--- src/rtl/sv_audio_pkg.sv ---
// Shared constants and types for the audio PWM output path.
package sv_audio_pkg;

  localparam int SAMPLE_W = 16;
  localparam logic [SAMPLE_W-1:0] OFFSET_BIN = 16'h8000;

  localparam int PWM_BITS_MIN = 4;
  localparam int PWM_BITS_MAX = 12;
  localparam int REPEAT_MIN   = 1;

  typedef enum logic {
    ST_IDLE = 1'b0,
    ST_RUN  = 1'b1
  } pwm_state_e;

  // Signed two's-complement to offset-binary.
  function automatic logic [SAMPLE_W-1:0] to_offset(input logic [SAMPLE_W-1:0] s);
    return s ^ OFFSET_BIN;
  endfunction

endpackage

--- src/rtl/pwm_audio_out_quantizer.sv ---
// Sample-to-duty conversion: plain truncation, or first-order error feedback
// with saturation when NOISE_SHAPE_EN is defined.
module pwm_duty_quantizer
  import sv_audio_pkg::*;
#(
  parameter int PWM_BITS = 8,
  localparam int RES_W   = SAMPLE_W - PWM_BITS
) (
  input  logic [SAMPLE_W-1:0] sample_i,
`ifdef NOISE_SHAPE_EN
  input  logic [RES_W-1:0]    residue_i,
  output logic [RES_W-1:0]    residue_o,
`endif
  output logic [PWM_BITS-1:0] duty_o
);

  logic [SAMPLE_W-1:0] offset;

  assign offset = to_offset(sample_i);

`ifdef NOISE_SHAPE_EN
  logic [SAMPLE_W:0]   sum;
  logic [SAMPLE_W-1:0] sat;

  assign sum       = {1'b0, offset} + {{(SAMPLE_W + 1 - RES_W){1'b0}}, residue_i};
  // Carry out means the feedback pushed past full scale; clamp to max.
  assign sat       = sum[SAMPLE_W] ? '1 : sum[SAMPLE_W-1:0];
  assign duty_o    = sat[SAMPLE_W-1 -: PWM_BITS];
  assign residue_o = sat[RES_W-1:0];
`else
  logic unused_lsbs;

  assign duty_o      = offset[SAMPLE_W-1 -: PWM_BITS];
  assign unused_lsbs = ^offset[RES_W-1:0];
`endif

endmodule

--- src/rtl/pwm_audio_out.sv ---
// PWM audio sink: single-entry sample buffer feeding a frame-based PWM generator.
// Optional noise shaping of the duty via macro NOISE_SHAPE_EN.
//
// state   | meaning
// IDLE    | no sample played yet; output low, counters held at 0
// RUN     | PWM running; new duty taken only at frame boundaries
module pwm_audio_out
  import sv_audio_pkg::*;
#(
  parameter int PWM_BITS = 8,
  parameter int REPEAT   = 4
) (
  input  logic                clk,
  input  logic                reset,
  input  logic                tvalid_slave,
  output logic                tready_slave,
  input  logic [SAMPLE_W-1:0] tdata_slave,
  output logic                pwm_out,
  output logic                underrun,
  output logic                active
);

  localparam int REP_W = (REPEAT > 1) ? $clog2(REPEAT) : 1;
  localparam logic [REP_W-1:0]    REP_MAX = REP_W'(REPEAT - 1);
  localparam logic [PWM_BITS-1:0] PER_MAX = '1;

  pwm_state_e          state_q, state_d;
  logic                tready_q;
  logic                pend_valid_q, pend_valid_d;
  logic [SAMPLE_W-1:0] pend_data_q, pend_data_d;
  logic [PWM_BITS-1:0] duty_q, duty_d;
  logic [PWM_BITS-1:0] per_cnt_q, per_cnt_d;
  logic [REP_W-1:0]    rep_cnt_q, rep_cnt_d;
  logic [PWM_BITS-1:0] q_duty;
  logic                xfer;
  logic                boundary;
  logic                load;

`ifdef NOISE_SHAPE_EN
  localparam int RES_W = SAMPLE_W - PWM_BITS;
  logic [RES_W-1:0] residue_q, residue_d;
  logic [RES_W-1:0] q_residue;
`endif

  pwm_duty_quantizer #(
    .PWM_BITS (PWM_BITS)
  ) u_quant (
    .sample_i  (pend_data_q),
`ifdef NOISE_SHAPE_EN
    .residue_i (residue_q),
    .residue_o (q_residue),
`endif
    .duty_o    (q_duty)
  );

  assign xfer         = tvalid_slave & tready_q;
  assign boundary     = (per_cnt_q == PER_MAX) && (rep_cnt_q == REP_MAX);
  assign tready_slave = tready_q;

  always_ff @(posedge clk) begin
    if (!reset) begin
      state_q      <= ST_IDLE;
      tready_q     <= 1'b0;
      pend_valid_q <= 1'b0;
      pend_data_q  <= '0;
      duty_q       <= '0;
      per_cnt_q    <= '0;
      rep_cnt_q    <= '0;
`ifdef NOISE_SHAPE_EN
      residue_q    <= '0;
`endif
    end else begin
      state_q      <= state_d;
      tready_q     <= ~pend_valid_d;
      pend_valid_q <= pend_valid_d;
      pend_data_q  <= pend_data_d;
      duty_q       <= duty_d;
      per_cnt_q    <= per_cnt_d;
      rep_cnt_q    <= rep_cnt_d;
`ifdef NOISE_SHAPE_EN
      residue_q    <= residue_d;
`endif
    end
  end

  always_comb begin
    state_d   = state_q;
    per_cnt_d = per_cnt_q;
    rep_cnt_d = rep_cnt_q;
    load      = 1'b0;
    case (state_q)
      ST_IDLE: begin
        per_cnt_d = '0;
        rep_cnt_d = '0;
        if (pend_valid_q) begin
          load    = 1'b1;
          state_d = ST_RUN;
        end
      end
      ST_RUN: begin
        per_cnt_d = per_cnt_q + 1'b1;
        if (per_cnt_q == PER_MAX) begin
          rep_cnt_d = (rep_cnt_q == REP_MAX) ? '0 : rep_cnt_q + 1'b1;
        end
        // Without a pending sample the current duty simply plays again.
        if (boundary && pend_valid_q) begin
          load = 1'b1;
        end
      end
      default: state_d = ST_IDLE;
    endcase
  end

  always_comb begin
    pend_valid_d = pend_valid_q;
    pend_data_d  = pend_data_q;
    duty_d       = duty_q;
`ifdef NOISE_SHAPE_EN
    residue_d    = residue_q;
`endif
    if (load) begin
      pend_valid_d = 1'b0;
      duty_d       = q_duty;
`ifdef NOISE_SHAPE_EN
      residue_d    = q_residue;
`endif
    end
    // tready is low while a sample is pending, so this never overlaps a load.
    if (xfer) begin
      pend_valid_d = 1'b1;
      pend_data_d  = tdata_slave;
    end
  end

  always_comb begin
    active   = (state_q == ST_RUN);
    pwm_out  = active && (per_cnt_q < duty_q);
    underrun = active && boundary && !pend_valid_q;
  end

endmodule

--- config.mk ---
export PLATFORM = ihp-sg13g2
export DESIGN_NAME = pwm_audio_out
export DESIGN_NICKNAME = d
export VERILOG_FILES = /design/src/rtl/sv_audio_pkg.sv /design/src/rtl/pwm_audio_out_quantizer.sv /design/src/rtl/pwm_audio_out.sv
export SDC_FILE = /design/constraint.sdc
export NUM_CORES = 1
export LEC_CHECK = 0
export ABC_CLOCK_PERIOD_IN_PS = 1350
export BUFFER_PORTS_ARGS = -buffer_cell sg13g2_buf_2
export CAP_MARGIN = 20
export CORE_MARGIN = 20
export CORE_UTILIZATION = 25
export CTS_CLUSTER_SIZE = 7
export DETAILED_ROUTE_END_ITERATION = 10
export PLACE_DENSITY_LB_ADDON = 0.08
export SLEW_MARGIN = 20
export SYNTH_ARGS = -nofsm -noshare
export SYNTH_HDL_FRONTEND = slang
export SYNTH_HIERARCHICAL = 1
export SYNTH_SLANG_ARGS = --single-unit
--- constraint.sdc ---
create_clock -name clk -period 1.35 [get_ports clk]
set_input_delay 0.0675 -clock clk [delete_from_list [all_inputs] [get_ports clk]]
set_output_delay 0.0675 -clock clk [all_outputs]
set_load 0.01 [all_outputs]
# Word-level counts from Yosys, hierarchy flattened
# Index checks and enable logic that the tools add are counted.
# totals
ramBits	0
regBits	37
out_inout_bits	4
n_memories	0
mem_bits_ro	0
elab_cells	33
latchBits	0
# classes
shift	0
n_lt_le_gt_ge	1
n_bitwise	4
n_reduce_logical	6
addsub	2
n_eq_ne	3
div_mod_pow	0
n_mul	0
mux	10
# ops
cell	n
8-bit one-hot mux with 2 select lines	1
8-bit by 1-bit adder with 8-bit output (second input constant)	1
8-bit == test (second input constant)	1
8-bit less-than comparator	1
1-bit logical AND	5
1-bit two-way mux	5
2-bit two-way mux	2
2-bit one-hot mux with 2 select lines	1
1-bit NOT	3
2-bit by 1-bit adder with 2-bit output (second input constant)	1
2-bit == test (second input constant)	1
2-bit by 1-bit inequality test with 1-bit output (second input constant)	1
1-bit one-hot mux with 2 select lines	1
1-bit bitwise AND	1
1-bit logical NOT	1

# Longest topological paths before layout
# Gate-level depths: netlist (run 1).
# depth
ltp_word	8
ltp_mapped	5
mapped_depth_nobuf	4

# By module
# The synthesis (run 1) kept the hierarchy.
# modules_own_cells
mod	seq_area_each_um2	area_each_um2	cells_each	n_inst
pwm_audio_out	1812.6	3220.5	164	1
pwm_duty_quantizer	0.0	58.1	8	1

# Worst setup path after synthesis (run 1)
# Ideal clock, no wire load.
# synth_path
path_kind	register to register
start	register per_cnt_q[1]
end	register duty_q[0]
path_stages_with_launch	6
n_path_buf	1
setup_time_ns	0.122
path_slack_ns	0.156
t_arrival_ns	1.072
required_time_ns	1.228
cell_sequence	dfrbpq_1 -> and4_1 -> buf_8 -> nand4_1 -> a21oi_2 -> mux2_1
# synth_between
elab_chain_cells	5
# synth_lines
element	line	source
start: declaration	pwm_audio_out.sv:32	logic [PWM_BITS-1:0] per_cnt_q, per_cnt_d;
start signal: assignment	pwm_audio_out.sv:78	per_cnt_q <= per_cnt_d;
8-bit == test	pwm_audio_out.sv:57	assign boundary = (per_cnt_q == PER_MAX) && (rep_cnt_q == REP_MAX);
1-bit logical AND	pwm_audio_out.sv:57	
1-bit logical AND	pwm_audio_out.sv:106	if (boundary && pend_valid_q) begin
1-bit two-way mux	pwm_audio_out.sv:106	
1-bit one-hot mux with 2 select lines	pwm_audio_out.sv:91	case (state_q)
end signal: assignment	pwm_audio_out.sv:77	duty_q <= duty_d;
end: declaration	pwm_audio_out.sv:31	logic [PWM_BITS-1:0] duty_q, duty_d;
# No other way between the ends.
# A chain may end at the register's enable or synchronous reset.

# Final worst setup path (run 1)
# layout_path
start	register per_cnt_q[6]
end	register duty_q[2]
# The elaborated chain is that of the path after synthesis.

==> results.md, run 1 <==
* Status: completed
* Ratio of final minimum period to clock period at 0.926
* Final Skew at 0.00313 ns
* Sequential share of power at 0.687
* Syn Area/Cell at 18.0 um2
* Slew margin rel. at 0.864
* Data arrival, critical path at 1.36 ns
* RSZ-0062 raised after global routing: no
* DR vias/cell at 5.05
* Num rows at 26
* Initial Util at 0.264
* Clk sink count at 29
* Final WL at 4100 um
* Endpoints failing setup at 0
* CTS tree: done
* Share of layout cells above drive strength 1 at 0.141
* ANT cells at 0
* First-pass GRT wire length at 6910 um
* Critical path class: reg -> reg
* Max clock buf depth at 2
* Yosys warns at 4
* Worst r2r path cells at 4
* Crit path cell chain: and4_2 -> nand4_1 -> a21oi_2 -> mux2_1
* Pins over their fanout limit at 0
* Slowest CP cell: a21oi_2
* Drt drc at 0
* Hold-critical path depth at 3
* Final Critical Period at 1.25 ns
* Worst EP required at 1.46 ns
* Placed insts at 186
* PD cells at 560 mW/mm2
* Area growth from synthesis to layout at 16.3%
* Worst vdd ir at 4.67 mV
* I/O Buffers at 14
* Antenna Violating Nets Remaining at 0
* Setup tns final at 0 ns
* Combinational share of power at 0.044
* Largest net degree at the start of global routing at 9
* Hold buffer count at cts at 0
* Cell area after layout at 0.00310 mm2
* Largest stage delay, worst path at 0.28 ns
* Commonest non-fill, non-tap cell in the layout: tiehi
* HP Class: in -> reg
* Insertion delay to the later sink of the worst-skew pair at 0.22 ns
* Clock network power share at 0.268
* P_leak at 444 nW
* Mapped cell area at 0.00267 mm2
* DR WL/cell at 20.7 um
* Critical path endpoint category: flip-flop
* P_sw at 0.262 mW
* Max Cap Violations at 0
* IO Pins at 23
* Clk root buf: buf_4
* Switch share at 0.151
* Die H at 143 um
* Worst Tran Pin Value at 0.342 ns
* Fin cells at 198
* Pins Over Slew Limit at 0
* Die W at 143 um
* Hold Vio Cnt, Final at 0
* Crit-path max FO at 8
* Syn Inst Count at 148
* DR pass1 iterations at 4
* Nets at 216
* DP Area at 0.00295 mm2
* Int Power at 1.48 mW
* Clock Pin Slew Worst Setup and Hold Paths at 0.04 ns
* Core area at 0.0101 mm2
* Htree depth at 3
* Most frequent cells in the layout: tiehi, dfrbpq_1, and2_1, mux2_1, buf_2
* Number of DRC markers in iteration 0 at 41
* CP startpoint kind: flip-flop
* Via Count at 999
* Number of global-route vias before repair at 1148
* GRT overflow at 0
* CTS buffer count at 9
* Initial antenna violation count at 0
* Fmax at 0.800 GHz
* Total GRT Usage at 0.0323
* R2r setup slk at 0.1 ns
* Die area at 0.0205 mm2
* Post-DP HPWL at 3170 um
* Gpl congestion at 0.482
* Tap cells at 0
[final timing paths]
| path | from | end |
|---|---|---|
| max | per_cnt_q[6] | duty_q[2] |
| min | tvalid_slave | pend_valid_q |
| min reg2reg | per_cnt_q[0] | per_cnt_q[0] |
| max reg2reg | per_cnt_q[6] | duty_q[2] |
[stage by stage]
stage          total power, mW   util  setup WS, ns  hold slack, ns
6_report                  1.74  0.308        0.0993          0.0696
5_1_grt                   1.81  0.308       0.00302          0.0881
4_1_cts                   1.76  0.307        0.0515          0.0608
3_5_place_dp              1.28  0.293        0.0831           0.304
3_3_place_gp              1.28  0.293        0.0840           0.302
2_1_floorplan             1.26      -         0.156           0.217
[state kept, by name (all words and copies together), names as in the netlist]
signal,cells
per_cnt_q,8
duty_q,8
active,1
tready_slave,1
rep_cnt_q,2
pend_valid_q,1
pend_data_q,8
[layout make-up]
| cell class | instances | area [um2] |
|---|---|---|
| fillers | 695 | 6990 |
| flip-flops and latches | 29 | 1420 |
| multi-input cells | 96 | 1080 |
| tie cells | 29 | 210 |
| repair buffers | 23 | 192 |
| clock buffers | 9 | 131 |
| inverters | 9 | 50.8 |
| clock inverters | 3 | 16.3 |
[power by group through the flow]
stage | logic [mW] | clock network [mW] | registers, mW
floorplan | 0.0580 | 0 | 1.20
global placement | 0.0755 | 0 | 1.21
detailed placement | 0.0772 | 0 | 1.21
CTS | 0.0776 | 0.487 | 1.19
global route | 0.0875 | 0.527 | 1.19
finish | 0.0769 | 0.466 | 1.19
[critical path: cells and delay by family, from the launching register on]
family / cells / cell delay (ns)
flip-flops: 1 / 0.23
multiplexers: 1 / 0.22
AND/OR/NAND/NOR: 2 / 0.40
AO/OA/AOI/OAI: 1 / 0.28
[metal layers]
metal	part of all wire	wire length [um]	track usage	up-vias
Metal5	0	0	0	-
Metal4	0.011	47	0	0
Metal3	0.45	1830	0.0513	14
Metal2	0.54	2220	0.0814	412
Metal1	-	-	-	573
[timing repair]
action | CTS | global route
endpoints found under the setup margin | 0 | 5
resized for setup | 0 | 2
setup buffers | 0 | 0
Power figures use the tool's default switching activity.
==> run 2: changes to the inputs <==
--- a/config.mk
+++ b/config.mk
@@ -7,3 +7,3 @@
 export LEC_CHECK = 0
-export ABC_CLOCK_PERIOD_IN_PS = 1350
+export ABC_CLOCK_PERIOD_IN_PS = 1300
 export BUFFER_PORTS_ARGS = -buffer_cell sg13g2_buf_2
==> constraint.sdc (replaced) <==
create_clock -name clk -period 1.3 [get_ports clk]
set_input_delay 0.065 -clock clk [delete_from_list [all_inputs] [get_ports clk]]
set_output_delay 0.065 -clock clk [all_outputs]
set_load 0.02 [all_outputs]
==> results.md, run 2 (synthesis gave the netlist of run 1 again) <==
* Status: completed
* Worst Tran Pin Value at 0.337 ns (-0.00533 ns)
* Total GRT Usage at 0.0314 (-0.000901)
* Crit path depth at 5 (+1)
* Max clock buf depth at 2 (unchanged)
* CTS buffer count at 9 (unchanged)
* Slew margin rel. at 0.866 (+0.00212)
* Area growth from synthesis to layout at 19.4%
* Gpl congestion at 0.475 (-1.6%)
* Ratio of final minimum period to clock period at 0.916
* Placed insts at 189 (+1.6%)
* Core area at 0.0101 mm2 (unchanged)
* Data arrival, critical path at 1.13 ns (-0.23 ns)
* Worst vdd ir at 4.06 mV (-13%)
* Pins over their fanout limit at 0 (unchanged)
* Final Critical Period at 1.19 ns
* Final Power at 1.81 mW (+4.1%)
* Post-DP HPWL at 3100 um (-2.1%)
* Final WL at 4070 um (-0.71%)
* Critical path class: reg -> out
* Worst path buffer plus inverter count at 2 (+2)
* Pins Over Slew Limit at 0 (unchanged)
* P_leak at 439 nW (-1.0%)
* Initial antenna violation count at 0 (unchanged)
* Initial Util at 0.264 (unchanged)
* Crit path cell chain: and4_2 -> nand4_1 -> buf_1 -> nor3_1 -> buf_2
* Crit-path max FO at 5 (-3)
* Nets at 220 (+1.9%)
* Final worst setup slack at 0.110 ns (+0.0103 ns)
* Slowest CP cell: dfrbpq_2
* GRT overflow at 0 (unchanged)
* Tap cells at 0 (unchanged)
* ANT cells at 0 (unchanged)
* IO Pins at 23 (unchanged)
* Top Registers: duty_q: 8 flops, pend_data_q: 8 flops, per_cnt_q: 8 flops
* Endpoints failing setup at 0 (unchanged)
* Hold Vio Cnt, Final at 0 (unchanged)
* Filler cell count at 689 (-0.86%)
* Share of layout cells above drive strength 1 at 0.168 (+0.0269)
* Insertion delay to the later sink of the worst-skew pair at 0.22 ns (about the same)
* First-pass GRT wire length at 6780 um (-2.0%)
* CP startpoint kind: flip-flop
* Final Skew at 0.00655 ns (+0.00342 ns)
* CTS tree: done
* HP Class: in -> reg
* Number of global-route vias before repair at 1156 (+0.70%)
* Worst r2r path cells at 6 (+2)
* DR WL/cell at 20.1 um (-2.7%)
* Footprint of the multi-input gates at 0.00108 mm2 (unchanged)
* Commonest non-fill, non-tap cell in the layout: tiehi
* Num rows at 26 (unchanged)
* Worst EP required at 1.24 ns (-0.22 ns)
* Largest net degree at the start of global routing at 9 (unchanged)
* Clk root buf: buf_4
* DR vias/cell at 5.09 (+0.87%)
* Hold-critical path depth at 3 (unchanged)
* Most frequent cells in the layout: tiehi, and2_1, dfrbpq_1, mux2_1, buf_2
* Fmax at 0.840 GHz
* Drt drc at 0 (unchanged)
* Largest stage delay, worst path at 0.22 ns (-0.06 ns)
* Htree depth at 3 (unchanged)
* Die W at 143 um (unchanged)
* Clk sink count at 29 (unchanged)
* I/O Buffers at 14 (unchanged)
* Hold buffer count at cts at 0 (unchanged)
* Fin cells at 202 (+2.0%)
* Die H at 143 um (unchanged)
* PD cells at 567 mW/mm2 (+1.4%)
* Die area at 0.0205 mm2 (unchanged)
* Antenna Violating Nets Remaining at 0 (unchanged)
* Pre-CTS setup slack at 0.128 ns (+0.0445 ns)
* DR pass1 iterations at 4 (unchanged)
* Clock Pin Slew Worst Setup and Hold Paths at 0.04 ns (about the same)
* Number of DRC markers in iteration 0 at 34 (-17%)
* Final Util at 0.316 (+0.00827)
* Via Count at 1028 (+2.9%)
* Storage cell area at 0.00143 mm2 (+0.25%)
* Crit path max-delay family: simple AND/OR/NAND/NOR gates
* Critical path endpoint category: output pin
* Max Cap Violations at 0 (unchanged)
-- run 2: changes by cell type in the layout (fill, tap and decap cells not counted) --
| cell | delta |
|---|---|
| buf_8 | +3 |
| dfrbpq_1 | -2 |
| dfrbpq_2 | +2 |
| buf_2 | +1 |
-- run 2: worst register-to-register path, stage delays in order, from the launching register on --
cell	delay [ns]
dfrbpq_2	0.22
and4_2	0.21
nand4_1	0.16
buf_1	0.11
a21oi_2	0.08
buf_8	0.10
mux2_1	0.16
-- run 2: path summary, 6_finish.rpt --
path                     start           end  slack, ns
setup reg to reg  per_cnt_q[6]     duty_q[1]       0.15
hold / removal    tvalid_slave  pend_valid_q       0.08
setup / recovery  per_cnt_q[6]      underrun       0.11
hold reg to reg   pend_valid_q        active       0.33
-- run 2: layout make-up --
cell class,count,area share
Inverter,9,0.0159
Sequential cell,29,0.448
Clock buffer,9,0.0410
Timing Repair Buffer,27,0.0854
Multi-Input combinational cell,96,0.339
Clock inverter,3,0.00512
Tie cell,29,0.0660
-- run 2: through the flow --
stage	TNS, ns	hold slack [ns]	area, um2
2_1_floorplan	0	0.215	2870
3_3_place_gp	0	0.300	2990
3_5_place_dp	0	0.302	2990
4_1_cts	0	0.0654	3140
5_1_grt	-0.00230	0.0881	3190
6_report	0	0.0785	3190
-- run 2: per-layer routing --
| metal | routed length [um] | vias up | GRT usage |
|---|---|---|---|
| Metal1 | - | 576 | - |
| Metal4 | 5 | 0 | 0 |
| Metal3 | 1940 | 2 | 0.0539 |
| Metal2 | 2120 | 450 | 0.0738 |
| Metal5 | 0 | - | 0 |
-- run 2: power by group --
| part | internal (mW) | switching [mW] |
|---|---|---|
| sequential | 1.23 | 0.00826 |
| clock | 0.259 | 0.222 |
| combinational | 0.0458 | 0.0412 |
-- run 2: repair_timing --
item,CTS,global route
resized for setup,0,9
setup buffers,0,1
pin swaps,1,4
setup endpoints to repair,1,2
==> run 3: changes to the inputs <==
BUFFER_PORTS_ARGS = default   (was -buffer_cell sg13g2_buf_2)
DONT_BUFFER_PORTS = 1   (was default)
==> results.md, run 3 (synthesis gave the netlist of run 1 again) <==
* Slew margin rel. at 0.864 (-0.00194)
* DR WL/cell at 22.0 um (+9.0%)
* I/O Buffers at 0 (-14)
* Worst EP required at 1.41 ns (+0.17 ns)
* End of the worst hold path: pend_valid_q
* ANT cells at 0 (unchanged)
* CP startpoint kind: flip-flop
* DR vias/cell at 5.05 (-0.72%)
* RSZ-0062 raised after global routing: yes
* Top Registers: duty_q: 8 flops, pend_data_q: 8 flops, per_cnt_q: 8 flops
* Post-DP HPWL at 2840 um (-8.4%)
* Status: completed
* Crit path cell chain: and4_2 -> nand4_1 -> buf_1 -> buf_1 -> a21oi_2 -> buf_8 -> mux2_1
* R2r setup slk at 0.07 ns (-0.08 ns)
* Die W at 143 um (unchanged)
* Core area at 0.0101 mm2 (unchanged)
* Largest net degree at the start of global routing at 18 (+9)
* Fin cells at 191 (-5.4%)
* DR pass1 iterations at 4 (unchanged)
* Clk root buf: buf_4
* Hold-critical path depth at 2 (-1)
* Die area at 0.0205 mm2 (unchanged)
* Metal4 Usage GRT at 0 (unchanged)
* Via Count at 965 (-6.1%)
* Worst r2r path cells at 7 (+1)
* Final worst setup slack at 0.0690 ns (-0.0406 ns)
* Worst path buffer plus inverter count at 3 (+1)
* Hold_sp: tvalid_slave
* Clk sink count at 29 (unchanged)
* Worst reg2reg endpoint: duty_q[2]
* Clock Pin Slew Worst Setup and Hold Paths at 0.04 ns (about the same)
* Cell area after layout at 0.00308 mm2 (-3.5%)
* CP startpoint: per_cnt_q[6]
* Crit-path max FO at 8 (+3)
* Area growth from synthesis to layout at 15.2%
* Num rows at 26 (unchanged)
* Hold Vio Cnt, Final at 0 (unchanged)
* Data arrival, critical path at 1.34 ns (+0.21 ns)
* CTS buffer count at 9 (unchanged)
* PD cells at 584 mW/mm2 (+2.9%)
* Largest stage delay, worst path at 0.23 ns (about the same)
* Reg2reg start: per_cnt_q[6]
* Placed insts at 171 (-9.5%)
* Slowest CP cell: dfrbpq_1
* Number of DRC markers in iteration 0 at 45 (+32%)
* Tap cells at 0 (unchanged)
* Gpl congestion at 0.476 (+0.21%)
* Endpoints failing setup at 0 (unchanged)
* Ratio of final minimum period to clock period at 0.947 (+0.0312)
* Final Critical Period at 1.23 ns (+0.0406 ns)
* Total GRT Usage at 0.0308 (-0.000550)
* Insertion delay to the later sink of the worst-skew pair at 0.22 ns (about the same)
* Worst vdd ir at 3.42 mV (-16%)
* Commonest non-fill, non-tap cell in the layout: tiehi
* Metal2 Use GR at 0.0775 (+0.00369)
* Number of global-route vias before repair at 1026 (-11%)
* Htree depth at 3 (unchanged)
* Nets at 209 (-5.0%)
* Fmax at 0.812 GHz (-3.3%)
* Max clock buf depth at 2 (unchanged)
* Crit path max-delay family: simple AND/OR/NAND/NOR gates
* Die H at 143 um (unchanged)
* Critical path endpoint category: flip-flop
* Most frequent cells in the layout: tiehi, dfrbpq_1, and2_1, mux2_1
* P_leak at 447 nW (+1.7%)
* CTS tree: done
* Pins over their fanout limit at 0 (unchanged)
* Gr busiest metal: Metal2
* Initial Util at 0.264 (unchanged)
* Crit path top cell by count: buf_1
* Worst Tran Pin Value at 0.342 ns (+0.00486 ns)
* Critical path class: reg -> reg
* First-pass GRT wire length at 6420 um (-5.2%)
* Drt drc at 0 (unchanged)
* Final WL at 4190 um (+3.0%)
* HP Class: in -> reg
* DP Area at 0.00283 mm2 (-5.5%)
* Initial antenna violation count at 0 (unchanged)
* Metal3 usage at 0.0492 (-0.00474)
* Pins Over Slew Limit at 0 (unchanged)
* Final Skew at 0.00415 ns (-0.00240 ns)
* IO Pins at 23 (unchanged)
* Max Cap Violations at 0 (unchanged)
* Pre-CTS setup slack at 0.105 ns (-0.0226 ns)
* GRT overflow at 0 (unchanged)
* Antenna Violating Nets Remaining at 0 (unchanged)
* Share of layout cells above drive strength 1 at 0.115 (-0.0531)
## run 3: how the worst max path moves through the flow
stage | to | slack, ns | cells past startpoint
6_report | duty_q[2] | 0.07 | 7
3_3_place_gp | duty_q[1] | 0.11 | 5
4_1_cts | underrun | 0.007 | 5
5_1_grt | tready_slave | -0.008 | 8
3_5_place_dp | duty_q[2] | 0.10 | 5
2_1_floorplan | duty_q[0] | 0.11 | 5
## run 3: power by group
part | internal, mW | switching [mW] | total, mW
registers | 1.23 | 0.0115 | 1.24
logic | 0.0354 | 0.0322 | 0.0676
clock network | 0.259 | 0.225 | 0.485
total | 1.53 | 0.269 | 1.80
## run 3: worst register-to-register path: cells and delay by family (launching register included)
family | cells | stage delay, ns
and+or+nand+nor | 2 | 0.36
buffers and inverters | 3 | 0.27
DFF | 1 | 0.23
muxes | 1 | 0.16
AOI/OAI and AO/OA | 1 | 0.09
## run 3: routing by layer
metal	vias up	wire, um
Metal3	2	1810
Metal1	557	-
Metal4	0	7
Metal5	-	0
Metal2	406	2380
## run 3: through the flow
stage | util | power [mW] | TNS [ns] | hold WS [ns]
3_3_place_gp | 0.280 | 1.31 | 0 | 0.167
3_5_place_dp | 0.280 | 1.31 | 0 | 0.171
5_1_grt | 0.305 | 1.87 | -0.00931 | 0.00855
2_1_floorplan | - | 1.31 | 0 | 0.215
4_1_cts | 0.297 | 1.81 | 0 | 0.00611
6_report | 0.305 | 1.80 | 0 | 0.0204
## run 3: area by class of cell
cell class	instances	area [um2]
timing repair buffer	16	149
multi-input combinational	96	1090
fill	688	7020
inverter	9	50.8
clock inverter	3	16.3
clock buffer	9	131
tie	29	210
sequential	29	1430
## run 3: what timing repair did
item                                    in CTS  in global routing
hold endpoints to repair                    13                  0
gates resized for setup                      0                 10
hold buffers                                 1                  0
setup buffers                                1                  4
pin swaps                                    1                  5
endpoints found under the setup margin       1                  2
